Note: the PDK is modified. The flow below ran on IHP SG13G2 with a modified .lib file, in which the cells' delays, pin capacitances and power were randomly rescaled. The results are therefore not those of the original IHP SG13G2. The other PDK files (.lef, .gds, wire RC) are unchanged.

<file path="src/rtl/systolic_sequencer.sv">
// Job controller for an N_SIZE x N_SIZE systolic multiply array: clears the
// accumulators, streams operands from the operand buffer, and collects result rows.
module systolic_sequencer #(
  parameter int DATAWIDTH = 8,
  parameter int N_SIZE    = 3,
  parameter int TIMEOUT   = 64,
  parameter int AW        = (N_SIZE > 2) ? $clog2(N_SIZE) : 1
) (
  input  logic                            clk,
  input  logic                            rst_n,
  input  logic                            start,
  input  logic                            abort,
  output logic                            busy,
  output logic                            done,
  output logic                            error,
  output logic                            op_rd_en,
  output logic [AW-1:0]                   op_rd_addr,
  input  logic [2*N_SIZE*DATAWIDTH-1:0]   op_rd_data,
  output logic                            res_wr_en,
  output logic [AW-1:0]                   res_wr_addr,
  output logic [N_SIZE*2*DATAWIDTH-1:0]   res_wr_data,
  output logic                            arr_clear,
  output logic                            arr_valid_in,
  output logic [N_SIZE*DATAWIDTH-1:0]     arr_a,
  output logic [N_SIZE*DATAWIDTH-1:0]     arr_b,
  input  logic                            arr_valid_out,
  input  logic [N_SIZE*2*DATAWIDTH-1:0]   arr_c
);

  localparam int              OPW    = N_SIZE * DATAWIDTH;
  localparam int              TW     = $clog2(TIMEOUT + 1);
  localparam logic [AW-1:0]   LAST   = AW'(N_SIZE - 1);
  localparam logic [TW-1:0]   T_LAST = TW'(TIMEOUT - 1);

  typedef enum logic [2:0] {
    S_IDLE,
    S_CLEAR,
    S_FEED,
    S_DRAIN,
    S_DONE
  } state_t;

  state_t          state, state_nxt;
  logic [AW-1:0]   step_q;
  logic [AW-1:0]   beat_q;
  logic [TW-1:0]   tcnt_q;
  logic            kill;
  logic            accept;
  logic            last_beat;
  logic            expire;

  assign kill   = abort && (state != S_IDLE);
  assign accept = (state == S_IDLE) && start;

  // NOTE: every register here uses non-blocking assignments so all flops
  // update from the same pre-edge values regardless of process order.
  always_ff @(posedge clk or negedge rst_n) begin
    if (!rst_n) state <= S_IDLE;
    else        state <= state_nxt;
  end

  // NOTE: every output and next-state term is defaulted first so no path
  // through the case leaves a variable unassigned, which would infer a latch.
  always_comb begin
    state_nxt    = state;
    busy         = (state != S_IDLE);
    done         = 1'b0;
    arr_clear    = 1'b0;
    arr_valid_in = 1'b0;
    arr_a        = '0;
    arr_b        = '0;
    res_wr_en    = 1'b0;
    res_wr_addr  = '0;
    res_wr_data  = '0;
    last_beat    = 1'b0;
    expire       = 1'b0;

    unique case (state)
      S_IDLE: begin
        if (start) state_nxt = S_CLEAR;
      end
      S_CLEAR: begin
        arr_clear = 1'b1;
        state_nxt = S_FEED;
      end
      S_FEED: begin
        arr_valid_in = 1'b1;
        arr_a        = op_rd_data[OPW-1:0];
        arr_b        = op_rd_data[2*OPW-1:OPW];
        if (step_q == LAST) state_nxt = S_DRAIN;
      end
      S_DRAIN: begin
        if (arr_valid_out) begin
          res_wr_en   = 1'b1;
          res_wr_addr = beat_q;
          res_wr_data = arr_c;
          last_beat   = (beat_q == LAST);
        end
        if (last_beat) begin
          state_nxt = S_DONE;
        end else if (tcnt_q == T_LAST) begin
          expire    = 1'b1;
          state_nxt = S_DONE;
        end
      end
      S_DONE: begin
        done      = 1'b1;
        state_nxt = S_IDLE;
      end
      default: state_nxt = S_IDLE;
    endcase

    // Cancel overrides everything: clear the array, suppress every strobe.
    if (kill) begin
      state_nxt    = S_IDLE;
      arr_clear    = 1'b1;
      done         = 1'b0;
      arr_valid_in = 1'b0;
      arr_a        = '0;
      arr_b        = '0;
      res_wr_en    = 1'b0;
      res_wr_addr  = '0;
      res_wr_data  = '0;
      last_beat    = 1'b0;
      expire       = 1'b0;
    end
  end

  // Step, beat and drain-cycle counters restart whenever their state is left.
  always_ff @(posedge clk or negedge rst_n) begin
    if (!rst_n) begin
      step_q <= '0;
      beat_q <= '0;
      tcnt_q <= '0;
    end else begin
      if (state == S_FEED && state_nxt == S_FEED) step_q <= step_q + 1'b1;
      else                                        step_q <= '0;

      if (state_nxt != S_DRAIN) beat_q <= '0;
      else if (res_wr_en)       beat_q <= beat_q + 1'b1;

      if (state == S_DRAIN && state_nxt == S_DRAIN) tcnt_q <= tcnt_q + 1'b1;
      else                                          tcnt_q <= '0;
    end
  end

  always_ff @(posedge clk or negedge rst_n) begin
    if (!rst_n)      error <= 1'b0;
    else if (accept) error <= 1'b0;
    else if (expire) error <= 1'b1;
  end

  // Reads run one cycle ahead of FEED: address k is presented in the cycle
  // before step k, starting in CLEAR, so data lands exactly on its step.
  always_ff @(posedge clk or negedge rst_n) begin
    if (!rst_n) begin
      op_rd_en   <= 1'b0;
      op_rd_addr <= '0;
    end else if (kill) begin
      op_rd_en   <= 1'b0;
      op_rd_addr <= '0;
    end else if (accept) begin
      op_rd_en   <= 1'b1;
      op_rd_addr <= '0;
    end else if (op_rd_en) begin
      if (op_rd_addr == LAST) begin
        op_rd_en   <= 1'b0;
        op_rd_addr <= '0;
      end else begin
        op_rd_addr <= op_rd_addr + 1'b1;
      end
    end
  end

endmodule

</file>
<file path="config.mk">
export PLATFORM = ihp-sg13g2
export DESIGN_NAME = systolic_sequencer
export DESIGN_NICKNAME = d
export VERILOG_FILES = /design/src/rtl/systolic_sequencer.sv
export SDC_FILE = /design/constraint.sdc
export NUM_CORES = 1
export LEC_CHECK = 0
export ABC_AREA = 1
export ABC_CLOCK_PERIOD_IN_PS = 1300
export BUFFER_PORTS_ARGS = -buffer_cell sg13g2_buf_4
export CAP_MARGIN = 5
export CORE_UTILIZATION = 35
export DETAILED_ROUTE_END_ITERATION = 6
export GPL_TIMING_DRIVEN = 0
export HOLD_SLACK_MARGIN = 0.06
export LIB_FILES = /design/modified/sg13g2_stdcell_typ_1p20V_25C.lib
export PLACE_DENSITY = 0.9
export SYNTH_ARGS = -nofsm -noshare
export SYNTH_HDL_FRONTEND = slang
export SYNTH_SLANG_ARGS = --single-unit
</file>
<file path="constraint.sdc">
create_clock -name clk -period 1.3 [get_ports clk]
set_input_delay 0.13 -clock clk [delete_from_list [all_inputs] [get_ports clk]]
set_output_delay 0.13 -clock clk [all_outputs]
set_load 0.05 [all_outputs]
</file>
<file path="ihp-sg13g2_excerpts/config.mk">
# Some lines of ihp-sg13g2/config.mk
# A value set with ?= is a default, which the design's own settings replace.
export DONT_USE_CELLS += \
sg13g2_lgcp_1 \
sg13g2_sighold \
sg13g2_slgcp_1 \
sg13g2_dfrbp_2
export IO_PLACER_V ?= Metal2
export IO_PLACER_H ?= Metal3
export CORE_MARGIN ?= 17.5
export PLACE_DENSITY ?= 0.65
export MIN_ROUTING_LAYER    ?= Metal2
export MAX_ROUTING_LAYER    ?= Metal5
</file>
<file path="ihp-sg13g2_excerpts/tech.lef">
# Some lines of ihp-sg13g2/lef/sg13g2_tech.lef
LAYER Metal1
  TYPE ROUTING ;
  DIRECTION HORIZONTAL ;
  PITCH 0.42 ;
  WIDTH 0.16 ;
END Metal1
LAYER Metal2
  TYPE ROUTING ;
  DIRECTION VERTICAL ;
  PITCH 0.48 ;
  WIDTH 0.20 ;
END Metal2
LAYER Metal3
  TYPE ROUTING ;
  DIRECTION HORIZONTAL ;
  PITCH 0.42 ;
  WIDTH 0.20 ;
END Metal3
LAYER Metal4
  TYPE ROUTING ;
  DIRECTION VERTICAL ;
  PITCH 0.48 ;
  WIDTH 0.20 ;
END Metal4
LAYER Metal5
  TYPE ROUTING ;
  DIRECTION HORIZONTAL ;
  PITCH 0.42 ;
  WIDTH 0.20 ;
END Metal5
# Some lines of ihp-sg13g2/lef/sg13g2_stdcell.lef
SITE CoreSite
  CLASS CORE ;
  SIZE 0.48 BY 3.78 ;
END CoreSite
</file>
<file path="ihp-sg13g2_excerpts/setRC.tcl">
# Some lines of ihp-sg13g2/setRC.tcl
# kohm/um and pF/um, for estimates until the routed wires are extracted.
set_layer_rc -layer Metal2 -resistance 2.53519E-03 -capacitance 1.69121E-04
set_layer_rc -layer Metal3 -resistance 1.54329E-03 -capacitance 1.82832E-04
set_layer_rc -layer Metal4 -resistance 6.31424E-04 -capacitance 1.66454E-04
set_layer_rc -layer Metal5 -resistance 6.84051E-04 -capacitance 8.57431E-05
set_wire_rc -signal -resistance 2.07259E-03 -capacitance 1.73072E-04
set_wire_rc -clock -resistance 2.48603E-03 -capacitance 1.44812E-04
</file>
<file path="ihp-sg13g2_excerpts/modified/cells.lib">
/* modified .lib (not the original values) */
/* An excerpt, not the whole library; the values are the modified ones that the flow read. It holds,
   for a selection of cell families, the type with the most instances after synthesis (run 1). Some
   cells of the worst setup path after synthesis (run 1) are included. Delay tables are given for
   some arcs of that path, cut to the rows and columns near its slews and loads. The other tables
   are samples, cut to their first index points. Other cells, attributes and tables are omitted. */
/* /design/modified/sg13g2_stdcell_typ_1p20V_25C.lib (modified) */
library (sg13g2_stdcell_typ_1p20V_25C) {
  delay_model : table_lookup;
  capacitive_load_unit (1,pf);
  leakage_power_unit : "1pW";
  time_unit : "1ns";
  voltage_unit : "1V";
  nom_voltage : 1.2;
  power_lut_template (POWER_7x7ds1) {
    variable_1 : input_transition_time;
    variable_2 : total_output_net_capacitance;
  }
  lu_table_template (TIMING_DELAY_7x7ds1) {
    variable_1 : input_net_transition;
    variable_2 : total_output_net_capacitance;
  }
  power_lut_template (passive_POWER_7x1ds1) {
    variable_1 : input_transition_time;
  }
  cell (sg13g2_a21oi_1) {
    area : 9.072;
    cell_leakage_power : 168.281;
    pin (Y) {
      direction : "output";
      function : "!((A1*A2)+B1)";
      timing () {
        related_pin : "A1";
        timing_sense : negative_unate;
        timing_type : combinational;
        cell_rise (TIMING_DELAY_7x7ds1) {
          index_1 ("0.0186, 0.0966");
          index_2 ("0.001, 0.0234");
          values ( \
            "0.0337753, 0.128666", \
            "0.0523064, 0.152037" \
          );
        }
      }
    }
    pin (A1) {
      direction : "input";
      capacitance : 0.00403865;
      rise_capacitance : 0.00400113;
      fall_capacitance : 0.00407617;
    }
    pin (A2) {
      direction : "input";
      capacitance : 0.00408632;
      rise_capacitance : 0.0041484;
      fall_capacitance : 0.00402423;
    }
    pin (B1) {
      direction : "input";
      capacitance : 0.00385691;
      rise_capacitance : 0.00395139;
      fall_capacitance : 0.00376244;
    }
  }
  cell (sg13g2_buf_1) {
    area : 7.2576;
    cell_leakage_power : 138.999;
    pin (X) {
      direction : "output";
      function : "A";
    }
    pin (A) {
      direction : "input";
      capacitance : 0.00328192;
      rise_capacitance : 0.00332446;
      fall_capacitance : 0.00323937;
    }
  }
  cell (sg13g2_buf_2) {
    area : 9.072;
    pin (X) {
      direction : "output";
      function : "A";
      timing () {
        related_pin : "A";
        timing_sense : positive_unate;
        timing_type : combinational;
        cell_fall (TIMING_DELAY_7x7ds1) {
          index_1 ("0.0186, 0.0966");
          index_2 ("0.001, 0.0468");
          values ( \
            "0.079362, 0.159338", \
            "0.126527, 0.208194" \
          );
        }
      }
    }
    pin (A) {
      direction : "input";
      capacitance : 0.00379793;
      rise_capacitance : 0.00386135;
      fall_capacitance : 0.0037345;
    }
  }
  cell (sg13g2_dfrbpq_1) {
    area : 48.9888;
    cell_leakage_power : 872.982;
    pin (Q) {
      direction : "output";
      function : "IQ";
      timing () {
        related_pin : "CLK";
        timing_sense : non_unate;
        timing_type : rising_edge;
        cell_rise (TIMING_DELAY_7x7ds1) {
          index_1 ("0.0186, 0.0966");
          index_2 ("0.001, 0.0234");
          values ( \
            "0.134428, 0.190538", \
            "0.166739, 0.223344" \
          );
        }
      }
    }
    pin (CLK) {
      direction : "input";
      capacitance : 0.00285277;
      rise_capacitance : 0.00305843;
      fall_capacitance : 0.00261283;
      internal_power () {
        rise_power (passive_POWER_7x1ds1) {
          index_1 ("0.0186, 0.0966, 0.174");
          values ( \
            "0.00994212, 0.00959445, 0.00961821" \
          );
        }
      }
    }
    pin (D) {
      direction : "input";
      capacitance : 0.00146221;
      rise_capacitance : 0.00145182;
      fall_capacitance : 0.00147261;
    }
    pin (RESET_B) {
      direction : "input";
      capacitance : 0.00523926;
      rise_capacitance : 0.00524949;
      fall_capacitance : 0.00523073;
    }
    ff (IQ,IQN) {
      clear : "RESET_B'";
      clocked_on : "CLK";
      next_state : "D";
    }
  }
  cell (sg13g2_inv_1) {
    area : 5.4432;
    cell_leakage_power : 76.8639;
    pin (Y) {
      direction : "output";
      function : "!(A)";
      timing () {
        related_pin : "A";
        timing_sense : negative_unate;
        timing_type : combinational;
        cell_fall (TIMING_DELAY_7x7ds1) {
          index_1 ("0.3294, 0.6408, 1.263");
          index_2 ("0.001, 0.0234");
          values ( \
            "0.0518142, 0.1643", \
            "0.0668787, 0.225255", \
            "0.0866052, 0.309772" \
          );
        }
      }
      internal_power () {
        related_pin : "A";
        rise_power (POWER_7x7ds1) {
          index_1 ("0.0186, 0.0966");
          index_2 ("0.001, 0.0234");
          values ( \
            "0.001488, 0.00191348", \
            "0.00148756, 0.00167663" \
          );
        }
      }
    }
    pin (A) {
      direction : "input";
      capacitance : 0.00275275;
      rise_capacitance : 0.00280243;
      fall_capacitance : 0.00270308;
    }
  }
  cell (sg13g2_nand2_1) {
    area : 7.2576;
    cell_leakage_power : 105.619;
    pin (Y) {
      direction : "output";
      function : "!(A*B)";
      timing () {
        related_pin : "A";
        timing_sense : negative_unate;
        timing_type : combinational;
        cell_fall (TIMING_DELAY_7x7ds1) {
          index_1 ("0.0186, 0.0966");
          index_2 ("0.001, 0.0234, 0.039");
          values ( \
            "0.0286418, 0.117935, 0.178489", \
            "0.0502846, 0.157319, 0.218668" \
          );
        }
      }
    }
    pin (A) {
      direction : "input";
      capacitance : 0.00323224;
      rise_capacitance : 0.00327896;
      fall_capacitance : 0.00318553;
    }
    pin (B) {
      direction : "input";
      capacitance : 0.00333549;
      rise_capacitance : 0.00346755;
      fall_capacitance : 0.00320342;
    }
  }
  cell (sg13g2_nor2b_1) {
    area : 9.072;
    cell_leakage_power : 144.586;
    pin (Y) {
      direction : "output";
      function : "!(A+!B_N)";
      timing () {
        related_pin : "A";
        timing_sense : negative_unate;
        timing_type : combinational;
        cell_rise (TIMING_DELAY_7x7ds1) {
          index_1 ("0.0186, 0.0966");
          index_2 ("0.039, 0.0648");
          values ( \
            "0.219518, 0.345617", \
            "0.249597, 0.376174" \
          );
        }
      }
      internal_power () {
        related_pin : "B_N";
        rise_power (POWER_7x7ds1) {
          index_1 ("0.0186, 0.0966, 0.174");
          index_2 ("0.001, 0.0234, 0.039");
          values ( \
            "0.00506437, 0.00525851, 0.00524465", \
            "0.00494873, 0.00519723, 0.00530597", \
            "0.00491002, 0.00513827, 0.00514619" \
          );
        }
      }
    }
    pin (A) {
      direction : "input";
      capacitance : 0.00374205;
      rise_capacitance : 0.00383665;
      fall_capacitance : 0.00364746;
    }
    pin (B_N) {
      direction : "input";
      capacitance : 0.00290039;
      rise_capacitance : 0.00293905;
      fall_capacitance : 0.00286175;
    }
  }
  cell (sg13g2_o21ai_1) {
    area : 9.072;
    cell_leakage_power : 201.358;
    pin (Y) {
      direction : "output";
      function : "!((A1+A2)*B1)";
      timing () {
        related_pin : "A1";
        timing_sense : negative_unate;
        timing_type : combinational;
        cell_rise (TIMING_DELAY_7x7ds1) {
          index_1 ("0.0186, 0.0966, 0.174");
          index_2 ("0.001, 0.0234, 0.039");
          values ( \
            "0.0661731, 0.221391, 0.327674", \
            "0.0943948, 0.253472, 0.360035", \
            "0.112745, 0.280927, 0.387881" \
          );
        }
      }
    }
    pin (A1) {
      direction : "input";
      capacitance : 0.00424815;
      rise_capacitance : 0.00436487;
      fall_capacitance : 0.00413144;
    }
    pin (A2) {
      direction : "input";
      capacitance : 0.00420916;
      rise_capacitance : 0.0044447;
      fall_capacitance : 0.00397361;
    }
    pin (B1) {
      direction : "input";
      capacitance : 0.00404413;
      rise_capacitance : 0.00415752;
      fall_capacitance : 0.00393075;
    }
  }
  cell (sg13g2_xnor2_1) {
    area : 14.5152;
    cell_leakage_power : 387.586;
    pin (Y) {
      direction : "output";
      function : "!(A^B)";
      timing () {
        related_pin : "A";
        timing_sense : non_unate;
        timing_type : combinational;
        cell_rise (TIMING_DELAY_7x7ds1) {
          index_1 ("0.0186, 0.0966");
          index_2 ("0.001, 0.0234, 0.039");
          values ( \
            "0.0603797, 0.206921, 0.306745", \
            "0.090951, 0.242627, 0.342856" \
          );
        }
      }
    }
    pin (A) {
      direction : "input";
      capacitance : 0.00562179;
      rise_capacitance : 0.00565498;
      fall_capacitance : 0.0055886;
    }
    pin (B) {
      direction : "input";
      capacitance : 0.00508831;
      rise_capacitance : 0.00510961;
      fall_capacitance : 0.00506701;
    }
  }
}
</file>
# results with the modified .lib
* Cells and area after synthesis (run 1), for the excerpt's cell types
Cells by type:
- nor2b_1 | count 108, area of all instances 979.8 um2
- inv_1 | count 19, area of all instances 103.4 um2
- dfrbpq_1 | count 18, area of all instances 881.8 um2
- a21oi_1 | count 8, area of all instances 72.6 um2
- nand2_1 | count 8, area of all instances 58.1 um2
- buf_1 | count 5, area of all instances 36.3 um2
- buf_2 | count 4, area of all instances 36.3 um2
- o21ai_1 | count 4, area of all instances 36.3 um2
- xnor2_1 | count 2, area of all instances 29.0 um2
- types not in the excerpt (11) | count 34, area of all instances 332.0 um2
- total | count 210, area of all instances 2565.6 um2

* Worst setup path after synthesis (run 1), arc by arc
Ideal clock, no wire load.
Start of the path: kind flip-flop to output port, clock arrival at the launching flip-flop 0.0000 ns
Arc by arc:
- dfrbpq_1 | timing arc CLK to Q, edge in and out rise to rise, slew at the input 0.0000 ns, output load 0.0106 pF, arc delay 0.1508 ns, output arrival 0.1508 ns
- nor2b_1 | timing arc B_N to Y, edge in and out rise to rise, slew at the input 0.0466 ns, output load 0.0066 pF, arc delay 0.0991 ns, output arrival 0.2499 ns
- nand2_1 | timing arc A to Y, edge in and out rise to fall, slew at the input 0.0639 ns, output load 0.0100 pF, arc delay 0.0812 ns, output arrival 0.3311 ns
- nor2_1 | timing arc B to Y, edge in and out fall to rise, slew at the input 0.0706 ns, output load 0.0563 pF, arc delay 0.3240 ns, output arrival 0.6551 ns
- inv_1 | timing arc A to Y, edge in and out rise to fall, slew at the input 0.4008 ns, output load 0.0102 pF, arc delay 0.1059 ns, output arrival 0.7610 ns
- buf_2 | timing arc A to X, edge in and out fall to fall, slew at the input 0.0814 ns, output load 0.0366 pF, arc delay 0.1806 ns, output arrival 0.9416 ns
- buf_2 | timing arc A to X, edge in and out fall to fall, slew at the input 0.0886 ns, output load 0.0365 pF, arc delay 0.1848 ns, output arrival 1.1264 ns
- nor2b_1 | timing arc A to Y, edge in and out fall to rise, slew at the input 0.0885 ns, output load 0.0500 pF, arc delay 0.3004 ns, output arrival 1.4268 ns
End of the path: arrival 1.4268 ns, data required time 1.1700 ns, path slack -0.2568 ns

# results with the modified .lib
==> out/qor.csv, run 1 <==
stage;metric;value;unit
placement;io_buffers;207;
synthesis;ys.flop_type;dfrbpq_1;
run_status;stop_error;[ERROR DPL-0038] Utilization greater than 100%, impossible to legalize;
synthesis;synth_cell_types;20;
die;dieWidth;121;microns
die;die_h;121;microns
synthesis;synth-seq-cells;18;
run_status;haltStage;4_1_cts;
placement;place_area;0.00566;sq mm
cts;cts_setup_buffers;32;
synthesis;avgSynthCellArea;12.2;sq um
synthesis;synth_common_cells;108 x nor2b_1, 19 x inv_1, 18 x dfrbpq_1, 13 x nor2_1;
cts;ctsResizeCount;280;
synthesis;syn_area;0.00257;sq mm
synthesis;synth_top_area_cell;nor2b_1;
cts;h-tree-depth;2;
cts;cts_made_buffers;5;
synthesis;synth_top_area_share;38.2;%
die;io_pins;208;
die;std_cell_rows;22;
synthesis;synth_area_leaders;nor2b_1 38%, dfrbpq_1 34%, inv_1 4.0%, nor2_1 3.7%, a21oi_1 2.8%;
cts;cts_hold_buf;1;
cts;cts-root-buf;buf_4;
run_status;status;did not finish;
synthesis;synth-seq-area-share;34.4;%
synthesis;ys_warn_count;1;
synthesis;yosysMostFrequentCell;nor2b_1;
cts;clockBufferDepth;2;
synthesis;netlist_instances;210;
placement;gp_congestion;0.647;
cts;cts.sinks;18;
placement;hpwl;10800;microns
synthesis;syn_nets;311;
die;start_util;36.3;%
-- stage by stage --
stage / cells / hold slack (ps) / worst slack (ps) / setup TNS [ps] / utilization (%)
2_1_floorplan: 210 / 211 / -99.3 / -1990 / -
3_5_place_dp: 429 / 243 / -468 / -14860 / 80.1
3_3_place_gp: 417 / 219 / -59.1 / -555 / 78.9
-- logic make-up after synthesis --
logic type                after synthesis  share of synthesized area (%)
AOI/OAI and AO/OA                      13                           4.81
xor gates and xnor gates                4                           2.26
DFF                                    18                           34.4
and+or+nand+nor                       145                           50.6
buffers and inverters                  30                           7.99
==> run 2, diff against run 1 <==
--- a/config.mk
+++ b/config.mk
@@ -9,12 +9,12 @@
 export ABC_CLOCK_PERIOD_IN_PS = 1300
 export BUFFER_PORTS_ARGS = -buffer_cell sg13g2_buf_4
 export CAP_MARGIN = 5
-export CORE_UTILIZATION = 35
+export CORE_AREA = 18 18 109 112
 export DETAILED_ROUTE_END_ITERATION = 6
+export DIE_AREA = 0 0 127 130
 export GPL_TIMING_DRIVEN = 0
-export HOLD_SLACK_MARGIN = 0.06
 export LIB_FILES = /design/modified/sg13g2_stdcell_typ_1p20V_25C.lib
-export PLACE_DENSITY = 0.9
+export PLACE_DENSITY_LB_ADDON = 0.15
 export SYNTH_ARGS = -nofsm -noshare
 export SYNTH_HDL_FRONTEND = slang
 export SYNTH_SLANG_ARGS = --single-unit
# results with the modified .lib
==> run 2 against run 1 <==
The flow now finishes, with violations (negative setup slack). Area after synthesis is the same. Synthesized cell count unchanged.
==> out/qor.csv, run 2 <==
stage;metric;value;unit
synthesis;synthSimpleGateAreaFrac;50.6;%
power;p_leak;235;nW
critical_path;critPathBufInv;5;
die;std_cell_rows;24;
drt;drc;0;
cts;clk_pin_slew;60;ps
timing;final.min_clock_period;1750;ps
synthesis;ys.flop_type;dfrbpq_1;
final_layout;fin_nets;571;
critical_path;crit_path_end;res_wr_data[30];
final_layout;mostFrequentLayoutCells;124 x buf_4, 101 x buf_8, 88 x nor2b_2;
placement;gp_congestion;0.594;
final_layout;final_common_cell;buf_4;
synthesis;synth_common_cells;108 x nor2b_1, 19 x inv_1, 18 x dfrbpq_1, 13 x nor2_1;
synthesis;synth_compound_area_share;4.81;%
timing;clock.fmax;573;MHz
die;dieWidth;127;microns
synthesis;ys_warn_count;1;
cts;cts-root-buf;buf_4;
placement;place_ws;-446;ps
die;taps;0;
critical_path;cp_data_arrival_time;1620;ps
timing;drv_fanout;0;
final_layout;seq_area;884;sq um
global_route;grt_max_degree;9;
placement;hpwl;11200;microns
run_status;status;finished with violations;
drt;vias_per_cell;6.23;
power;design_power_total;3.90;mW
final_layout;drive_above_1_share;75.5;%
power;power_density;492;mW/mm^2
final_layout;largest-register;tcnt_q;
synthesis;syn_area;0.00257;sq mm
timing;setup_slack;-446;ps
synthesis;synthXorXnorAreaFrac;2.26;%
run_status;violations;negative setup slack;
power;ir_worst_vdd;6.56;mV
die;design.core.area;0.00823;sq mm
synthesis;yosysMostFrequentCell;nor2b_1;
drt;ant_nets;0;
critical_path;reg2reg_from;state[1]$_DFF_PN0_;
drt;vias;2927;
hold_path;hp-class;in2reg;
synthesis;synth_cell_types;20;
synthesis;synth-seq-cells;18;
die;io_pins;208;
final_layout;largest_reg_flops;7;
synthesis;synth_area_leaders;nor2b_1 38%, dfrbpq_1 34%, inv_1 4.0%, nor2_1 3.7%, a21oi_1 2.8%;
cts;h-tree-depth;2;
critical_path;cp.depth;10;
critical_path;start_kind;flip-flop;
synthesis;netlist_instances;210;
synthesis;syn_nets;311;
timing;maxSlewViolCount;0;
synthesis;synth_top_area_share;38.2;%
placement;io_buffers;207;
drt;detail_route.first_pass.iterations;4;
cts;cts_hold_buf;0;
cts;cts_tree;built;
critical_path;cp-startpoint;state[1]$_DFF_PN0_;
critical_path;critPathMaxFanout;8;
final_layout;top_regs;tcnt_q: 7 flops, state: 3 flops;
critical_path;crit_type;reg2out;
final_layout;area_delta_synth_final;209;%
synthesis;synth-seq-area-share;34.4;%
timing;finalCritPeriodShare;134;%
timing;relSlewSlack;86.8;%
die;dieArea;0.0165;sq mm
synthesis;avgSynthCellArea;12.2;sq um
critical_path;critPathSlowestCell;dfrbpq_2;
timing;setup_viol;114;
critical_path;critPathCaptureType;output pin;
synthesis;synth_top_area_cell;nor2b_1;
final_layout;finalInstanceArea;0.00794;sq mm
cts;cts_made_buffers;5;
drt;initialDrtViolationCount;317;
synthesis;synth_mux_area_share;0;%
critical_path;cp_cell_sequence;nor2b_2 > nand2_2 > nor2_2 > nand2_2 > buf_1 > buf_4 > buf_8 > buf_8 > nor2b_2 > buf_8;
critical_path;rr_worst_depth;11;
timing;rsz0062_at_grt;true;
final_layout;diodes;0;
global_route;antenna_found_initial;0;
critical_path;r2r-end;tcnt_q[4]$_DFF_PN0_;
synthesis;synth_comb_area_leader;simple AND/OR/NAND/NOR gates;
timing;worst_clock_skew;5.43;ps
timing;worst_slew_pin_slew;330;ps
cts;clockBufferDepth;2;
critical_path;critPathMaxStageDelay;180;ps
die;die_h;130;microns
critical_path;crit_family;buffers and inverters;
cts;cts.sinks;18;
global_route;grt_pass1_wl;23900;microns
critical_path;cp_common_cell;buf_8;
die;start_util;31.2;%
drt;routed_wl;20900;microns
final_layout;n_fill_cell;91;
placement;place_area;0.00567;sq mm
final_layout;multi_input_area;0.00184;sq mm
global_route;first_global_vias;2547;
timing;hold_viol_final;0;
run;maxCapViolCount;0;
drt;post_drt_wl_per_cell;44.5;microns
cts;insertion_delay;270;ps
critical_path;cp_data_required_time;1170;ps
global_route;grt.total_usage;13.7;%
global_route;grt_overflow_total;0;
critical_path;r2r_setup_slack;-300;ps
## run 2: layer usage
| layer | part of all wire [%] | global-route usage [%] | wire (microns) | up-vias |
|---|---|---|---|---|
| Metal4 | 13 | 1.25 | 2700 | 7 |
| Metal5 | 0.096 | 0 | 20 | - |
| Metal3 | 36 | 16.8 | 7550 | 263 |
| Metal1 | - | - | - | 1174 |
| Metal2 | 51 | 39.5 | 10700 | 1483 |
## run 2: power breakdown
part	total, mW	internal [mW]	switching, mW
combinational	2.78	1.25	1.52
clock	0.282	0.127	0.155
sequential	0.843	0.779	0.0646
total	3.90	2.16	1.74
## run 2: final cells by class
type	count	share of cell area, %
multi-input combinational	162	23.2
clock inverter	2	0.137
timing repair buffer	253	58.8
clock buffer	5	0.914
sequential	18	11.1
inverter	19	1.49
buffer	11	4.32
## run 2: cells by family after synthesis
group,count (synthesis)
simple gates,145
buf+inv,30
flops,18
compound gates,13
xor+xnor,4
## run 2: repair_timing
item | CTS | global route
setup buffers | 36 | 15
setup endpoints to repair | 98 | 118
pin swaps | 3 | 11
resized for setup | 219 | 56
## run 2: worst min path at each step
| stage | from | to | slack [ps] | cells after the start |
|---|---|---|---|---|
| 2_1_floorplan | rst_n | beat_q[0]$_DFFE_PN0P_ | 210 | 0 |
| 3_3_place_gp | step_q[0]$_DFF_PN0_ | step_q[0]$_DFF_PN0_ | 220 | 1 |
| 3_5_place_dp | step_q[0]$_DFF_PN0_ | step_q[0]$_DFF_PN0_ | 230 | 1 |
| 4_1_cts | start | op_rd_en$_DFF_PN0_ | 80 | 3 |
| 5_1_grt | start | op_rd_en$_DFF_PN0_ | 80 | 3 |
| 6_report | start | op_rd_en$_DFF_PN0_ | 100 | 3 |
## run 2: stage by stage
stage / hold WS (ps) / TNS (ps) / util (%) / cells
after floorplan: 211 / -1990 / - / 210
after global placement: 220 / -947 / 67.7 / 417
after detailed placement: 226 / -13210 / 68.9 / 430
after CTS: 76.0 / -17560 / 92.0 / 473
after global routing: 80.6 / -39670 / 96.5 / 470
final: 95.6 / -34600 / 96.5 / 470
## run 2: worst register-to-register path, stage by stage (launching register included)
cell and delay, ps:
dfrbpq_2 180, nor2b_2 120, nand2_2 90, buf_1 120
buf_2 120, buf_8 110, inv_4 20, nand3_1 220
a21oi_2 130, nand3_1 130, buf_4 170, nor2b_1 90
(Power assumes the default switching activity.)
==> run 3, diff against run 2 <==
--- a/config.mk
+++ b/config.mk
@@ -15,6 +15,7 @@
 export GPL_TIMING_DRIVEN = 0
 export LIB_FILES = /design/modified/sg13g2_stdcell_typ_1p20V_25C.lib
 export PLACE_DENSITY_LB_ADDON = 0.15
+export SKIP_LAST_GASP = 1
 export SYNTH_ARGS = -nofsm -noshare
 export SYNTH_HDL_FRONTEND = slang
 export SYNTH_SLANG_ARGS = --single-unit
# results with the modified .lib
==> run 3 against run 2 <==
The run now fails in 5_1_grt. Synthesized cell count is the same. Area after synthesis is the same.
==> out/qor.csv, run 3 <==
stage;metric;value;unit
timing;worst-ep-kind;output port;
synthesis;synth_cell_types;20;
cts;cts.sinks;18;
synthesis;synth_common_cells;108 x nor2b_1, 19 x inv_1, 18 x dfrbpq_1, 13 x nor2_1;
synthesis;ys_warn_count;1;
die;io_pins;208;
die;die_h;130;microns
synthesis;synth-seq-area-share;34.4;%
die;start_util;31.2;%
placement;gp_congestion;0.594;
synthesis;netlist_instances;210;
synthesis;synth_area_leaders;nor2b_1 38%, dfrbpq_1 34%, inv_1 4.0%, nor2_1 3.7%, a21oi_1 2.8%;
synthesis;syn_nets;311;
cts;cts_made_buffers;5;
synthesis;synth_top_area_share;38.2;%
die;std_cell_rows;24;
synthesis;ys.flop_type;dfrbpq_1;
run_status;haltStage;5_1_grt;
placement;io_buffers;207;
synthesis;syn_area;0.00257;sq mm
synthesis;synth_top_area_cell;nor2b_1;
cts;cts-root-buf;buf_4;
timing;postGrtWorstEndpoint;arr_a[15];
cts;h-tree-depth;2;
placement;hpwl;11200;microns
run_status;stop_error;[ERROR DPL-0033] detailed placement checks failed during check placement.;
synthesis;yosysMostFrequentCell;nor2b_1;
run_status;status;did not finish;
synthesis;avgSynthCellArea;12.2;sq um
global_route;grt_max_degree;9;
global_route;antenna_found_initial;0;
die;dieWidth;127;microns
cts;clockBufferDepth;2;
synthesis;synth-seq-cells;18;
## run 3: cell counts after synthesis
No cell type changed its count.
## run 3: cells by family after synthesis
logic type,count (synthesis),synth area share [%]
flops,18,34.4
xor+xnor,4,2.26
simple gates,145,50.6
buf+inv,30,7.99
compound gates,13,4.81
## run 3: repair_timing
action / 4_1_cts
hold buffers: 0
gates resized for setup: 214
setup buffers: 36
endpoints found under the setup margin: 98
pin swaps: 3
## run 3: per-stage QoR
stage / std cells / setup slack [ps] / area, sq um / util [%] / hold slack (ps)
after detailed placement: 430 / -446 / 5670 / 68.9 / 226
after global placement: 417 / -72.0 / 5570 / 67.7 / 220
after floorplan: 210 / -99.3 / 2570 / - / 211
after CTS: 473 / -281 / 7530 / 91.5 / 76.0
